===== config.mk =====
export PLATFORM = ihp-sg13g2
export DESIGN_NAME = rx_frame_parser
export DESIGN_NICKNAME = d
export VERILOG_FILES = /design/src/rtl/rx_frame_parser.sv
export SDC_FILE = /design/constraint.sdc
export NUM_CORES = 1
export LEC_CHECK = 0
export BUFFER_PORTS_ARGS = -buffer_cell sg13g2_buf_2
export CAP_MARGIN = 20
export CORE_MARGIN = 35
export CORE_UTILIZATION = 50
export DETAILED_ROUTE_END_ITERATION = 10
export HOLD_SLACK_MARGIN = 0.12
export PLACE_DENSITY = 0.68
export SLEW_MARGIN = 10
export SYNTH_ARGS = -nofsm -noshare
export SYNTH_HDL_FRONTEND = slang
export SYNTH_SLANG_ARGS = --single-unit

===== constraint.sdc =====
create_clock -name clk -period 2.7 [get_ports clk]
set_clock_uncertainty 0.2 [all_clocks]
set_input_delay 0.54 -clock clk [delete_from_list [all_inputs] [get_ports clk]]
set_output_delay 0.54 -clock clk [all_outputs]
set_load 0.02 [all_outputs]

===== src/rtl/rx_frame_parser.sv =====
// rx_frame_parser: hunts for SYNC_BYTE, collects a length-prefixed XOR-checked payload, replays it on valid/ready.
// Define RX_FRAME_TIMEOUT_EN to abort partial frames after TIMEOUT_CYCLES idle clocks.
module rx_frame_parser #(
   parameter int         MAX_LEN        = 16,
   parameter logic [7:0] SYNC_BYTE      = 8'hAA,
   parameter int         TIMEOUT_CYCLES = 20000
) (
   input  logic       clk,
   input  logic       rst,
   input  logic [7:0] rxData,
   input  logic       rxDone,
   output logic [7:0] outData,
   output logic       outValid,
   output logic       outLast,
   input  logic       outReady,
   output logic       frameError,
   output logic       dropByte,
   output logic       busy
);
   localparam int LW = $clog2(MAX_LEN + 1);
   localparam int AW = (MAX_LEN > 1) ? $clog2(MAX_LEN) : 1;

   typedef enum logic [2:0] {S_SYNC, S_LEN, S_PAYLOAD, S_CSUM, S_OUT} state_t;

   state_t        r_state, w_state_nxt;
   logic          r_rx_done_d;
   logic          w_strobe;
   logic [7:0]    r_buf [2**AW];
   logic [7:0]    r_csum, w_csum_nxt;
   logic [LW-1:0] r_len, r_idx, r_rd_idx;
   logic [LW-1:0] w_len_nxt, w_idx_nxt, w_rd_idx_nxt, w_len_m1;
   logic          w_wr, w_err, w_timeout, w_out_nxt;

   assign w_strobe  = rxDone & ~r_rx_done_d;
   assign w_len_m1  = r_len - LW'(1);
   assign w_out_nxt = (w_state_nxt == S_OUT);

`ifdef RX_FRAME_TIMEOUT_EN
   logic [15:0] r_gap;
   logic        w_gap_run;
   assign w_gap_run = r_state inside {S_LEN, S_PAYLOAD, S_CSUM};
   assign w_timeout = w_gap_run & ~w_strobe & (r_gap + 16'd1 == 16'(TIMEOUT_CYCLES));
   always_ff @(posedge clk)
      if (!rst || !w_gap_run || w_strobe || w_timeout) r_gap <= '0;
      else r_gap <= r_gap + 16'd1;
`else
   assign w_timeout = 1'b0 & (TIMEOUT_CYCLES != 0);
`endif

   always_comb begin
      w_state_nxt  = r_state;
      w_len_nxt    = r_len;
      w_csum_nxt   = r_csum;
      w_idx_nxt    = r_idx;
      w_rd_idx_nxt = r_rd_idx;
      w_wr         = 1'b0;
      w_err        = 1'b0;
      case (r_state)
         S_SYNC:
            if (w_strobe && rxData == SYNC_BYTE) w_state_nxt = S_LEN;
         S_LEN:
            if (w_strobe) begin
               if (rxData == 8'd0 || 32'(rxData) > MAX_LEN) begin
                  w_err       = 1'b1;
                  w_state_nxt = S_SYNC;
               end else begin
                  w_len_nxt   = rxData[LW-1:0];
                  w_csum_nxt  = rxData;
                  w_idx_nxt   = '0;
                  w_state_nxt = S_PAYLOAD;
               end
            end
         S_PAYLOAD:
            if (w_strobe) begin
               w_wr        = 1'b1;
               w_csum_nxt  = r_csum ^ rxData;
               w_idx_nxt   = r_idx + LW'(1);
               w_state_nxt = (r_idx == w_len_m1) ? S_CSUM : S_PAYLOAD;
            end
         S_CSUM:
            if (w_strobe) begin
               w_err        = (rxData != r_csum);
               w_rd_idx_nxt = '0;
               w_state_nxt  = (rxData == r_csum) ? S_OUT : S_SYNC;
            end
         S_OUT:
            if (outValid && outReady) begin
               w_rd_idx_nxt = r_rd_idx + LW'(1);
               w_state_nxt  = outLast ? S_SYNC : S_OUT;
            end
         default: w_state_nxt = S_SYNC;
      endcase
      if (w_timeout) begin
         w_err       = 1'b1;
         w_state_nxt = S_SYNC;
      end
   end

   // Payload storage is never reset; every read follows a write in the same frame.
   always_ff @(posedge clk)
      if (w_wr) r_buf[r_idx[AW-1:0]] <= rxData;

   always_ff @(posedge clk) begin
      if (!rst) begin
         r_state     <= S_SYNC;
         r_rx_done_d <= 1'b1;
         r_csum      <= '0;
         r_len       <= '0;
         r_idx       <= '0;
         r_rd_idx    <= '0;
         outData     <= '0;
         outValid    <= 1'b0;
         outLast     <= 1'b0;
         frameError  <= 1'b0;
         dropByte    <= 1'b0;
         busy        <= 1'b0;
      end else begin
         r_state     <= w_state_nxt;
         r_rx_done_d <= rxDone;
         r_csum      <= w_csum_nxt;
         r_len       <= w_len_nxt;
         r_idx       <= w_idx_nxt;
         r_rd_idx    <= w_rd_idx_nxt;
         outValid    <= w_out_nxt;
         outData     <= w_out_nxt ? r_buf[w_rd_idx_nxt[AW-1:0]] : 8'd0;
         outLast     <= w_out_nxt && (w_rd_idx_nxt == w_len_m1);
         frameError  <= w_err;
         dropByte    <= w_strobe && (r_state == S_OUT);
         busy        <= (w_state_nxt != S_SYNC);
      end
   end
endmodule


After elaboration in Yosys (flattened, before gate mapping)
Memories as Yosys holds them, arrays and structs flattened. A register that Yosys moved wholly into a read port is not among the register bits.
Index checks and enable logic that the tools add are counted.
Word-level totals
  register bits: 32
  input bits: 12
  output and inout port bits: 13
  word-level logic and storage cells: 75
  RAM bits: 128
  memories kept: 1
Cells by class
  eq/ne operators: 13
  bitwise operators: 4
  add/subtract/negate cells: 3
  reduce and logical (&&, ||, !) cells: 13
  muxes and demuxes: 29
  magnitude comparators: 1
Memories
  r_buf: words 16, width 8, read ports 1, clocked after memory_dff 1, write ports 1, RTL line 28  | logic [7:0] r_buf [2**AW];
Operator list (number)
  5-bit two-way mux: 5
  8-bit two-way mux: 3
  3-bit two-way mux: 7
  5-bit case mux with 2 select lines: 2
  8-bit case mux with 2 select lines: 1
  3-bit case mux with 5 select lines: 1
  5-bit by 1-bit adder with 5-bit output, second input constant: 2
  5-bit equality test: 2
  8-bit equality test: 1
  8-bit equality test, second input constant: 1
  8-bit by 5-bit greater-than comparator with 1-bit output, second input constant: 1
  8-bit zero test: 1
  1-bit two-way mux: 8
  8-bit inequality test: 1
  8-bit bitwise XOR: 1
  3-bit by 2-bit equality test with 1-bit output, second input constant: 2
  3-bit equality test, second input constant: 2
  2-bit inequality test, second input constant: 3
  5-bit by 1-bit subtractor with 5-bit output, second input constant: 1
  1-bit logical AND: 4
  4-bit AND reduction: 1
  3-bit by 1-bit equality test with 1-bit output, second input constant: 1
  3-bit zero test: 1
  3-bit AND reduction: 1
  9 further kinds: 10

Depth between registers and ports, before layout
Gate-level depths: netlist of the first run.
  depth in word-level cells: 8
  depth in mapped cells: 12
  gate-level depth less buffers: 7

Least setup slack after synthesis of the first run
OpenSTA, ideal clock, no wires.
  kind: input to register
  start point: in outReady
  end point: reg outData[6], read port of r_buf
  data required time: 2.380 ns
  arrival: 1.655 ns
  slack: 0.725 ns
  buffers on the path: 3
  stages: 10
  library setup time: 0.120 ns
  cell sequence: and3_2 -> buf_8 -> nand3_1 -> buf_4 -> xnor2_1 -> buf_4 -> mux2_1 -> a22oi_1 -> nand4_1 -> nand3_1
Between the ends
  cells in the longest elaborated chain, start to end: 6
  elaborated cells between the ends (all ways): 8
  those cells by class: eq/ne (1); mux (4); reduce/logical (3)
RTL lines
  start: declaration: RTL line 15  | input logic outReady,
  1-bit logical AND *: RTL line 87  | if (outValid && outReady) begin
  3-bit two-way mux: RTL line 87
  3-bit case mux with 5 select lines: RTL line 58  | case (r_state)
  3-bit equality test: RTL line 36  | assign w_out_nxt = (w_state_nxt == S_OUT);
  2-bit AND reduction (no line)
  1-bit zero test (no line)
  end: declaration: RTL line 12  | output logic [7:0] outData,
Mark *: on every way between the ends. The rest lies on a longest branch, timed or not.
A chain may end at the register's enable or synchronous reset.

Worst setup path in the final report of the first run
  start point: in rxDone
  end point: mem r_buf[15][2]
Between the ends
  cells in the longest elaborated chain, start to end: 5
RTL lines
  start: declaration: RTL line 11  | input logic rxDone,
  1-bit AND: RTL line 34  | assign w_strobe = rxDone & ~r_rx_done_d;
  1-bit two-way mux: RTL line 74  | if (w_strobe) begin
  1-bit two-way mux: RTL line 58
  1-bit two-way mux: RTL line 101  | if (w_wr) r_buf[r_idx[AW-1:0]] <= rxData;
  1-bit two-way mux (not written as such): RTL line 101
  end: declaration: RTL line 28
No other way between the ends.

==> results.json, run 1 <==
{
  "cts_made_buffers": 49,
  "critical_path.reg2reg.startpoint": "r_rd_idx[2]$_SDFF_PN0_",
  "cts_tree": "built",
  "worst_slew_margin_rel_pct": 78.3,
  "timing.final.crit_period_ps": 2390,
  "synth_seq_area_share_pct": 48.7,
  "yosysTopAreaCell": "sg13g2_dfrbpq_1",
  "dr_total_vias": 7552,
  "final_nets": 1236,
  "cp.arrival_ps": 2440,
  "netlist_instances": 956,
  "crit_fanout": 8,
  "rsz0062_at_grt": "false",
  "cellLeakagePower_nw": 897,
  "worstSetupStartpoint": "rxDone",
  "timing.final.hold_violations": 0,
  "root_driver": "sg13g2_buf_8",
  "cell_pwr_density_mw_per_mm2": 302,
  "remaining_drc_errors": 0,
  "ys.warnings.count": 1,
  "grt_first_pass_wirelength_um": 54700,
  "clkTransAtPathRegs_ps": 30,
  "floorplan.die.height_um": 253,
  "grt_pass1_vias": 7674,
  "detailedRoute.firstPassIterationCount": 4,
  "wire_length_reported_by_the_detailed_router_um": 35500,
  "worst_ir_drop_on_vdd_uv": 10100,
  "post_synth.cell_area_avg_um2": 17.6,
  "maxCapViolCount": 0,
  "fmaxAchievable_mhz": 419,
  "outcome": "finished with violations",
  "total_negative_slack_for_setup_checks_ps": 0,
  "layout-drive-gt1-share_pct": 6.92,
  "required_ps": 2750,
  "startpoint_type": "primary input",
  "setup_viol": 0,
  "setup_slack_ps": 312,
  "timing.critical_path.to_type": "flop",
  "fp.coreArea_mm2": 0.0325,
  "ctsLongestPathBuffers": 3,
  "via_per_inst": 6.14,
  "setup.reg_to_reg.worst_slack_ps": 570,
  "tap_cells": 0,
  "ys_types": 36,
  "dp_slack_ps": 320,
  "gr-total-overflow": 0,
  "ys_ff_latch": 167,
  "reg2regPathDepth": 9,
  "yosys.area.top_type_share_pct": 48.7,
  "final-max-slew-violation-count": 0,
  "mappedNetlistArea_mm2": 0.0168,
  "hpwl_after_dpl_um": 26900,
  "crit_type": "in2reg",
  "final.period_utilization_pct": 88.4,
  "floorplan.initialDensity_pct": 51.7,
  "maximum_number_of_pins_on_one_net_before_global_route_repair": 17,
  "drv_fanout": 1,
  "synth_area_leaders": "sg13g2_dfrbpq_1, sg13g2_mux2_1, sg13g2_o21ai_1, sg13g2_nand2_1, sg13g2_a22oi_1",
  "antenna_left": 0,
  "gp_routability_congestion": 0.502,
  "insertion_delay_ps": 370,
  "initialDrtViolationCount": 468,
  "die_width_um": 253,
  "std_cell_rows": 47,
  "detailed_place.area_mm2": 0.0181,
  "buffer_ports.inserted": 24,
  "ys.flop_type": "sg13g2_dfrbpq_1",
  "r2r-end": "outData[5]$_SDFF_PN0_",
  "antenna_violations_before_repair": 0,
  "antenna_cells": 0,
  "drt_wl_cell_um": 28.9,
  "cts_num_sinks": 167,
  "cts_resized": 0,
  "cts_max_level": 5,
  "fin_util_pct": 61.4,
  "cell_with_the_most_instances_after_synthesis": "sg13g2_dfrbpq_1",
  "synthesis_to_layout_area_growth_pct": 18.9,
  "final_design_area_no_fill_mm2": 0.0200,
  "die_area_mm2": 0.0641,
  "timing.critical_path.to": "r_buf[15][2]$_DFFE_PP_",
  "pin_count": 25,
  "netlist_top_cells_count": "sg13g2_dfrbpq_1, sg13g2_mux2_1, sg13g2_nand2_1",
  "tightestPinTransition_ps": 544,
  "violations": "fanout limit",
  "global_route_usage_over_all_layers_pct": 7.26,
  "hold_path.class": "reg2reg"
}
-- worst min path at each step --
stage	start	endpoint	slack [ps]	depth (start not counted)
4_1_cts	r_buf[10][4]$_DFFE_PP_	r_buf[10][4]$_DFFE_PP_	120	2
6_report	r_buf[10][4]$_DFFE_PP_	r_buf[10][4]$_DFFE_PP_	120	2
5_1_grt	r_buf[2][3]$_DFFE_PP_	r_buf[2][3]$_DFFE_PP_	130	1
2_1_floorplan	r_buf[1][4]$_DFFE_PP_	r_buf[1][4]$_DFFE_PP_	60	2
3_5_place_dp	r_buf[2][4]$_DFFE_PP_	r_buf[2][4]$_DFFE_PP_	80	2
3_3_place_gp	r_buf[1][4]$_DFFE_PP_	r_buf[1][4]$_DFFE_PP_	70	2
-- registers in the layout, indices dropped and copies added (netlist names), 2 cells and up --
name and flops:
outData 8, r_buf 128, r_csum 8, r_idx 5, r_len 5, r_rd_idx 5
r_state 2
-- final cells by class --
| class | instances | area [um2] |
|---|---|---|
| clock buffers | 49 | 1500 |
| clock inverters | 7 | 38.1 |
| fillers | 1663 | 12500 |
| inverters | 20 | 111 |
| multi-input cells | 672 | 7610 |
| flip-flops and latches | 167 | 8180 |
| tie cells | 167 | 1210 |
| repair buffers | 147 | 1300 |
-- cells by family after synthesis --
group / Yosys count / share of synthesized area, %
simple gates: 313 / 16.1
compound gates: 189 / 11.3
flops: 167 / 48.7
mux: 149 / 16.1
buf+inv: 116 / 5.91
xor+xnor: 21 / 1.82
other cells: 1 / 0.0432
-- where the power goes --
group          internal [mW]  total [mW]  switching [mW]
registers               3.35        3.35         0.00129
clock network           1.76        2.59           0.824
logic                 0.0168      0.0932          0.0762
-- cell usage in the layout (no fill, tap or decap), drive strengths merged, types with 7 or more instances in the layout --
master       count
dlygate4sd3     21
xor2             7
inv             27
tiehi          167
and2            29
nor2b           17
nor2            44
dfrbpq         167
o21ai           88
a21oi           36
a21o            11
a221oi           9
nand4           18
nand3           51
xnor2           14
mux2           149
a22oi           45
buf            175
nand2b          17
nand2           97
nor3            17
-- through the flow --
stage               cells  total power, mW  hold WS (ps)
floorplan            1122             3.44          62.5
global placement     1152             3.47          72.9
detailed placement   1152             3.47          79.3
CTS                  1229             6.04           121
global route         1229             6.18           129
finish               1229             6.03           119
-- worst max-delay path, cell delays in order --
cell	delay, ps
sg13g2_dlygate4sd3_1	350
sg13g2_buf_2	80
sg13g2_nand3b_1	220
sg13g2_nor2b_1	270
sg13g2_nand3_1	320
sg13g2_nor3_1	190
sg13g2_buf_1	240
sg13g2_mux2_1	210
-- layer usage --
| layer | wire, um | global-route usage [%] | share of wire [%] |
|---|---|---|---|
| Metal5 | 17 | 0 | 0.048 |
| Metal4 | 1690 | 0.342 | 4.8 |
| Metal3 | 15400 | 11.6 | 43 |
| Metal2 | 18400 | 17.7 | 52 |
-- timing repair --
action                                 CTS  global route
setup buffers                            0             0
hold buffers                            21             0
endpoints found under the hold margin   21             0
No activity file was read; power rests on OpenSTA's default activity.
==> run 2: changes to the inputs <==
PLACE_DENSITY = 0.71   (was 0.68)
clock period = 2.04 ns   (was 2.7 ns; I/O delays follow)
==> results.json, run 2 (synthesis results as in run 1) <==
{
  "cts_num_sinks": 167,
  "clkTransAtPathRegs_ps": 30,
  "grt_first_pass_wirelength_um": 55700,
  "commonest_non_fill_non_tap_cells_in_the_layout": "sg13g2_dfrbpq_1, sg13g2_tiehi, sg13g2_mux2_1",
  "worst_ir_drop_on_vdd_uv": 10700,
  "drv_fanout": 1,
  "global_route_usage_over_all_layers_pct": 7.43,
  "antenna_violations_before_repair": 0,
  "power_mw": 8.01,
  "synthesis_to_layout_area_growth_pct": 22.9,
  "setup_viol": 0,
  "pin_count": 25,
  "floorplan.initialDensity_pct": 51.7,
  "required_ps": 2100,
  "gp_routability_congestion": 0.499,
  "cellLeakagePower_nw": 864,
  "finish.cell_count_without_fillers": 1281,
  "antenna_cells": 0,
  "hold_path.class": "reg2reg",
  "rsz0062_at_grt": "false",
  "violations": "fanout limit",
  "placed_cells": 1195,
  "dr_total_vias": 7852,
  "detailedRoute.firstPassIterationCount": 5,
  "crit_chain": "dlygate4sd3_1, buf_2, xnor2_1, nand4_1, or2_1, o21ai_1, and2_1, nand4_1, buf_2, nand3_1",
  "grt_pass1_vias": 7689,
  "cell_pwr_density_mw_per_mm2": 388,
  "fp.coreArea_mm2": 0.0325,
  "die_width_um": 253,
  "fmaxAchievable_mhz": 506,
  "startpoint_type": "primary input",
  "root_driver": "sg13g2_buf_8",
  "hpwl_after_dpl_um": 27400,
  "drt_wl_cell_um": 28.6,
  "wire_length_reported_by_the_detailed_router_um": 36700,
  "cts_max_level": 5,
  "final_nets": 1288,
  "die_area_mm2": 0.0641,
  "final.period_utilization_pct": 96.9,
  "initialDrtViolationCount": 491,
  "remaining_drc_errors": 0,
  "timing.final.crit_period_ps": 1980,
  "worst_slew_margin_rel_pct": 85.8,
  "maximum_number_of_pins_on_one_net_before_global_route_repair": 17,
  "tightestPinTransition_ps": 356,
  "insertion_delay_ps": 390,
  "cts_made_buffers": 49,
  "final-max-slew-violation-count": 0,
  "crit_type": "in2reg",
  "layout-drive-gt1-share_pct": 10.2,
  "antenna_left": 0,
  "timing.final.hold_violations": 0,
  "cp.arrival_ps": 2040,
  "timing.critical_path.to_type": "flop",
  "tap_cells": 0,
  "crit_fanout": 8,
  "largest_register_ff_count": 128,
  "critical_path.slowest_cell": "sg13g2_dlygate4sd3_1",
  "ctsLongestPathBuffers": 3,
  "floorplan.die.height_um": 253,
  "maxCapViolCount": 0,
  "outcome": "finished with violations",
  "gr-total-overflow": 0,
  "buffer_ports.inserted": 24,
  "cts_tree": "built",
  "via_per_inst": 6.13,
  "std_cell_rows": 47,
  "cpPeakStageDelay_ps": 340
}
==> run 2: timing repair <==
action	4_1_cts	5_1_grt
setup buffers	0	4
resized for setup	0	1
setup endpoints to repair	0	6
hold buffers	26	0
endpoints found under the hold margin	28	0
==> run 2: worst max-delay path: cells and delay by family <==
kind / cells / cell delay, ps
AND/OR/NAND/NOR: 5 / 800
buffers and inverters: 3 / 610
XOR/XNOR: 1 / 120
AO/OA/AOI/OAI: 1 / 110
==> run 2: power by group <==
group          switching (mW)  internal, mW
clock network            1.10          2.34
registers             0.00217          4.43
logic                   0.102        0.0275
total                    1.21          6.80
==> run 2: area by class of cell <==
class,instances,area [um2]
flip-flops and latches,167,8180
clock buffers,49,1500
clock inverters,7,38.1
fillers,1653,11900
repair buffers,199,1970
multi-input cells,672,7610
tie cells,167,1210
inverters,20,111
==> run 2: final timing paths <==
kind	from	endpoint	slack, ps	cells after the start
worst max-delay path	rxData[0]	outData[1]$_SDFF_PN0_	60	10
worst min-delay path	r_buf[5][2]$_DFFE_PP_	r_buf[5][2]$_DFFE_PP_	120	1
worst max register to register	r_state[0]$_SDFF_PN0_	outData[2]$_SDFF_PN0_	100	8
worst min register to register	r_buf[5][2]$_DFFE_PP_	r_buf[5][2]$_DFFE_PP_	120	1
==> run 2: per-layer routing <==
layer,vias up,global-route usage (%),wire [um]
Metal1,3953,-,-
Metal3,322,11.7,15800
Metal4,10,0.257,1920
Metal2,3567,18.3,18800
Metal5,-,0.111,162
==> run 2: through the flow <==
step	instance area, um2	TNS [ps]	hold slack (ps)	worst slack [ps]	utilization, %
4_1_cts	20600	0	120	75.7	63.4
3_3_place_gp	18600	-186	74.2	-48.1	57.3
6_report	20600	0	116	64.1	63.5
2_1_floorplan	18000	0	62.5	197	-
5_1_grt	20600	0	126	1.25	63.5
3_5_place_dp	18600	-199	78.3	-82.0	57.3
==> run 3: changes to the inputs <==
CELL_PAD_IN_SITES_DETAIL_PLACEMENT = 0   (was unset)
CELL_PAD_IN_SITES_GLOBAL_PLACEMENT = 1   (was unset)
CORE_UTILIZATION = 46   (was 50)
PLACE_DENSITY = unset   (was 0.71)
PLACE_DENSITY_LB_ADDON = 0.1   (was unset)
==> results.json, run 3 (synthesis results as in run 1) <==
{
  "crit_fanout": 8,
  "required_ps": 2100,
  "cts_num_sinks": 167,
  "pin_count": 25,
  "antenna_violations_before_repair": 0,
  "drt_wl_cell_um": 29.2,
  "cts_made_buffers": 49,
  "via_per_inst": 5.91,
  "total_negative_slack_for_setup_checks_ps": 0,
  "insertion_delay_ps": 390,
  "tap_cells": 0,
  "use_metal2_pct": 17.7,
  "final_nets": 1304,
  "finish.cell_count_without_fillers": 1297,
  "globalRoutemetal4Util_pct": 0.223,
  "timing.final.crit_period_ps": 1970,
  "fmaxAchievable_mhz": 508,
  "grt_first_pass_wirelength_um": 57300,
  "maxCapViolCount": 0,
  "final_design_area_no_fill_mm2": 0.0207,
  "final_common_cell": "sg13g2_tiehi",
  "cp.arrival_ps": 2030,
  "ctsLongestPathBuffers": 3,
  "final-max-slew-violation-count": 0,
  "clkTransAtPathRegs_ps": 30,
  "final.period_utilization_pct": 96.6,
  "maximum_number_of_pins_on_one_net_before_global_route_repair": 17,
  "dp_slack_ps": -156,
  "die_area_mm2": 0.0681,
  "gp_routability_congestion": 0.489,
  "dr_total_vias": 7660,
  "drv_fanout": 1,
  "detailedRoute.firstPassIterationCount": 4,
  "crit_type": "in2reg",
  "antenna_cells": 0,
  "synthesis_to_layout_area_growth_pct": 23.6,
  "floorplan.die.height_um": 261,
  "placed_cells": 1211,
  "commonest_non_fill_non_tap_cells_in_the_layout": "sg13g2_tiehi, sg13g2_dfrbpq_1, sg13g2_mux2_1",
  "cell_pwr_density_mw_per_mm2": 386,
  "wire_length_reported_by_the_detailed_router_um": 37900,
  "gr-total-overflow": 0,
  "timing.critical_path.to_type": "flop",
  "fp.coreArea_mm2": 0.0353,
  "startpoint_type": "primary input",
  "power_mw": 8.02,
  "cellLeakagePower_nw": 1030,
  "global_route_usage_over_all_layers_pct": 7.30,
  "cts_max_level": 5,
  "std_cell_rows": 49,
  "detailed_place.area_mm2": 0.0188,
  "hpwl_after_dpl_um": 28700,
  "cts_tree": "built",
  "floorplan.initialDensity_pct": 47.6,
  "rsz0062_at_grt": "false",
  "setup_viol": 0,
  "initialDrtViolationCount": 480,
  "remaining_drc_errors": 0,
  "violations": "fanout limit",
  "layout-drive-gt1-share_pct": 10.4,
  "tightestPinTransition_ps": 305,
  "timing.final.hold_violations": 0,
  "antenna_left": 0,
  "buffer_ports.inserted": 24,
  "setup_slack_ps": 70.3,
  "grt.busiest_layer": "Metal2",
  "grt_pass1_vias": 7853,
  "hold_path.class": "reg2reg",
  "die_width_um": 261,
  "root_driver": "sg13g2_buf_8",
  "setup.reg_to_reg.worst_slack_ps": 160,
  "worst_slew_margin_rel_pct": 87.8,
  "outcome": "finished with violations",
  "worst_ir_drop_on_vdd_uv": 10100,
  "largest_register_ff_count": 128,
  "global_route.usage.metal3_pct": 11.9
}
run 3: cell types whose count changed in the layout (fill, tap and decap cells not counted), moves of 3 or more:
| cell | delta |
|---|---|
| sg13g2_buf_2 | -5 |
| sg13g2_buf_8 | +3 |
| sg13g2_buf_4 | +3 |
| sg13g2_dlygate4sd3_1 | -4 |
| sg13g2_buf_1 | +20 |
run 3: worst paths after layout:
| path | depth (start not counted) | endpoint | startpoint |
|---|---|---|---|
| max | 11 | outData[5]$_SDFF_PN0_ | rxDone |
| min | 1 | r_buf[5][2]$_DFFE_PP_ | r_buf[5][2]$_DFFE_PP_ |
| min reg2reg | 1 | r_buf[5][2]$_DFFE_PP_ | r_buf[5][2]$_DFFE_PP_ |
| max reg2reg | 10 | outData[5]$_SDFF_PN0_ | outValid$_SDFF_PN0_ |
run 3: layer usage:
| layer | vias up | wire length [um] |
|---|---|---|
| Metal4 | 2 | 1280 |
| Metal2 | 3471 | 19500 |
| Metal5 | - | 1 |
| Metal3 | 189 | 17100 |
| Metal1 | 3998 | - |
run 3: worst max-delay path, stage by stage:
cell and delay [ps]:
sg13g2_buf_2 60, sg13g2_dlygate4sd3_1 370, sg13g2_nor2b_1 130, sg13g2_nand3_1 110
sg13g2_or2_1 140, sg13g2_o21ai_1 90, sg13g2_buf_2 130, sg13g2_and2_2 170
sg13g2_buf_1 100, sg13g2_nand4_1 230, sg13g2_nand3_1 90
run 3: area by class of cell:
| type | count | area, um2 |
|---|---|---|
| Fill cell | 1878 | 14500 |
| Sequential cell | 167 | 8180 |
| Multi-Input combinational cell | 672 | 7630 |
| Timing Repair Buffer | 215 | 2080 |
| Clock buffer | 49 | 1500 |
| Tie cell | 167 | 1210 |
| Inverter | 20 | 111 |
| Clock inverter | 7 | 38.1 |
run 3: repair_timing:
item	CTS	global route
hold buffers	20	2
endpoints found under the setup margin	1	26
endpoints found under the hold margin	20	1
pin swaps	1	3
setup buffers	1	7
resized for setup	0	8
run 3: through the flow:
| step | util (%) | hold WS [ps] |
|---|---|---|
| floorplan | - | 62.5 |
| global placement | 53.1 | 73.2 |
| detailed placement | 53.1 | 79.9 |
| CTS | 58.5 | 121 |
| global route | 58.8 | 131 |
| finish | 58.8 | 117 |
run 3: power by group:
| part | total (mW) | switching, mW | internal (mW) |
|---|---|---|---|
| clock network | 3.45 | 1.11 | 2.34 |
| logic | 0.132 | 0.103 | 0.0279 |
| registers | 4.44 | 0.00183 | 4.43 |
| total | 8.02 | 1.22 | 6.80 |
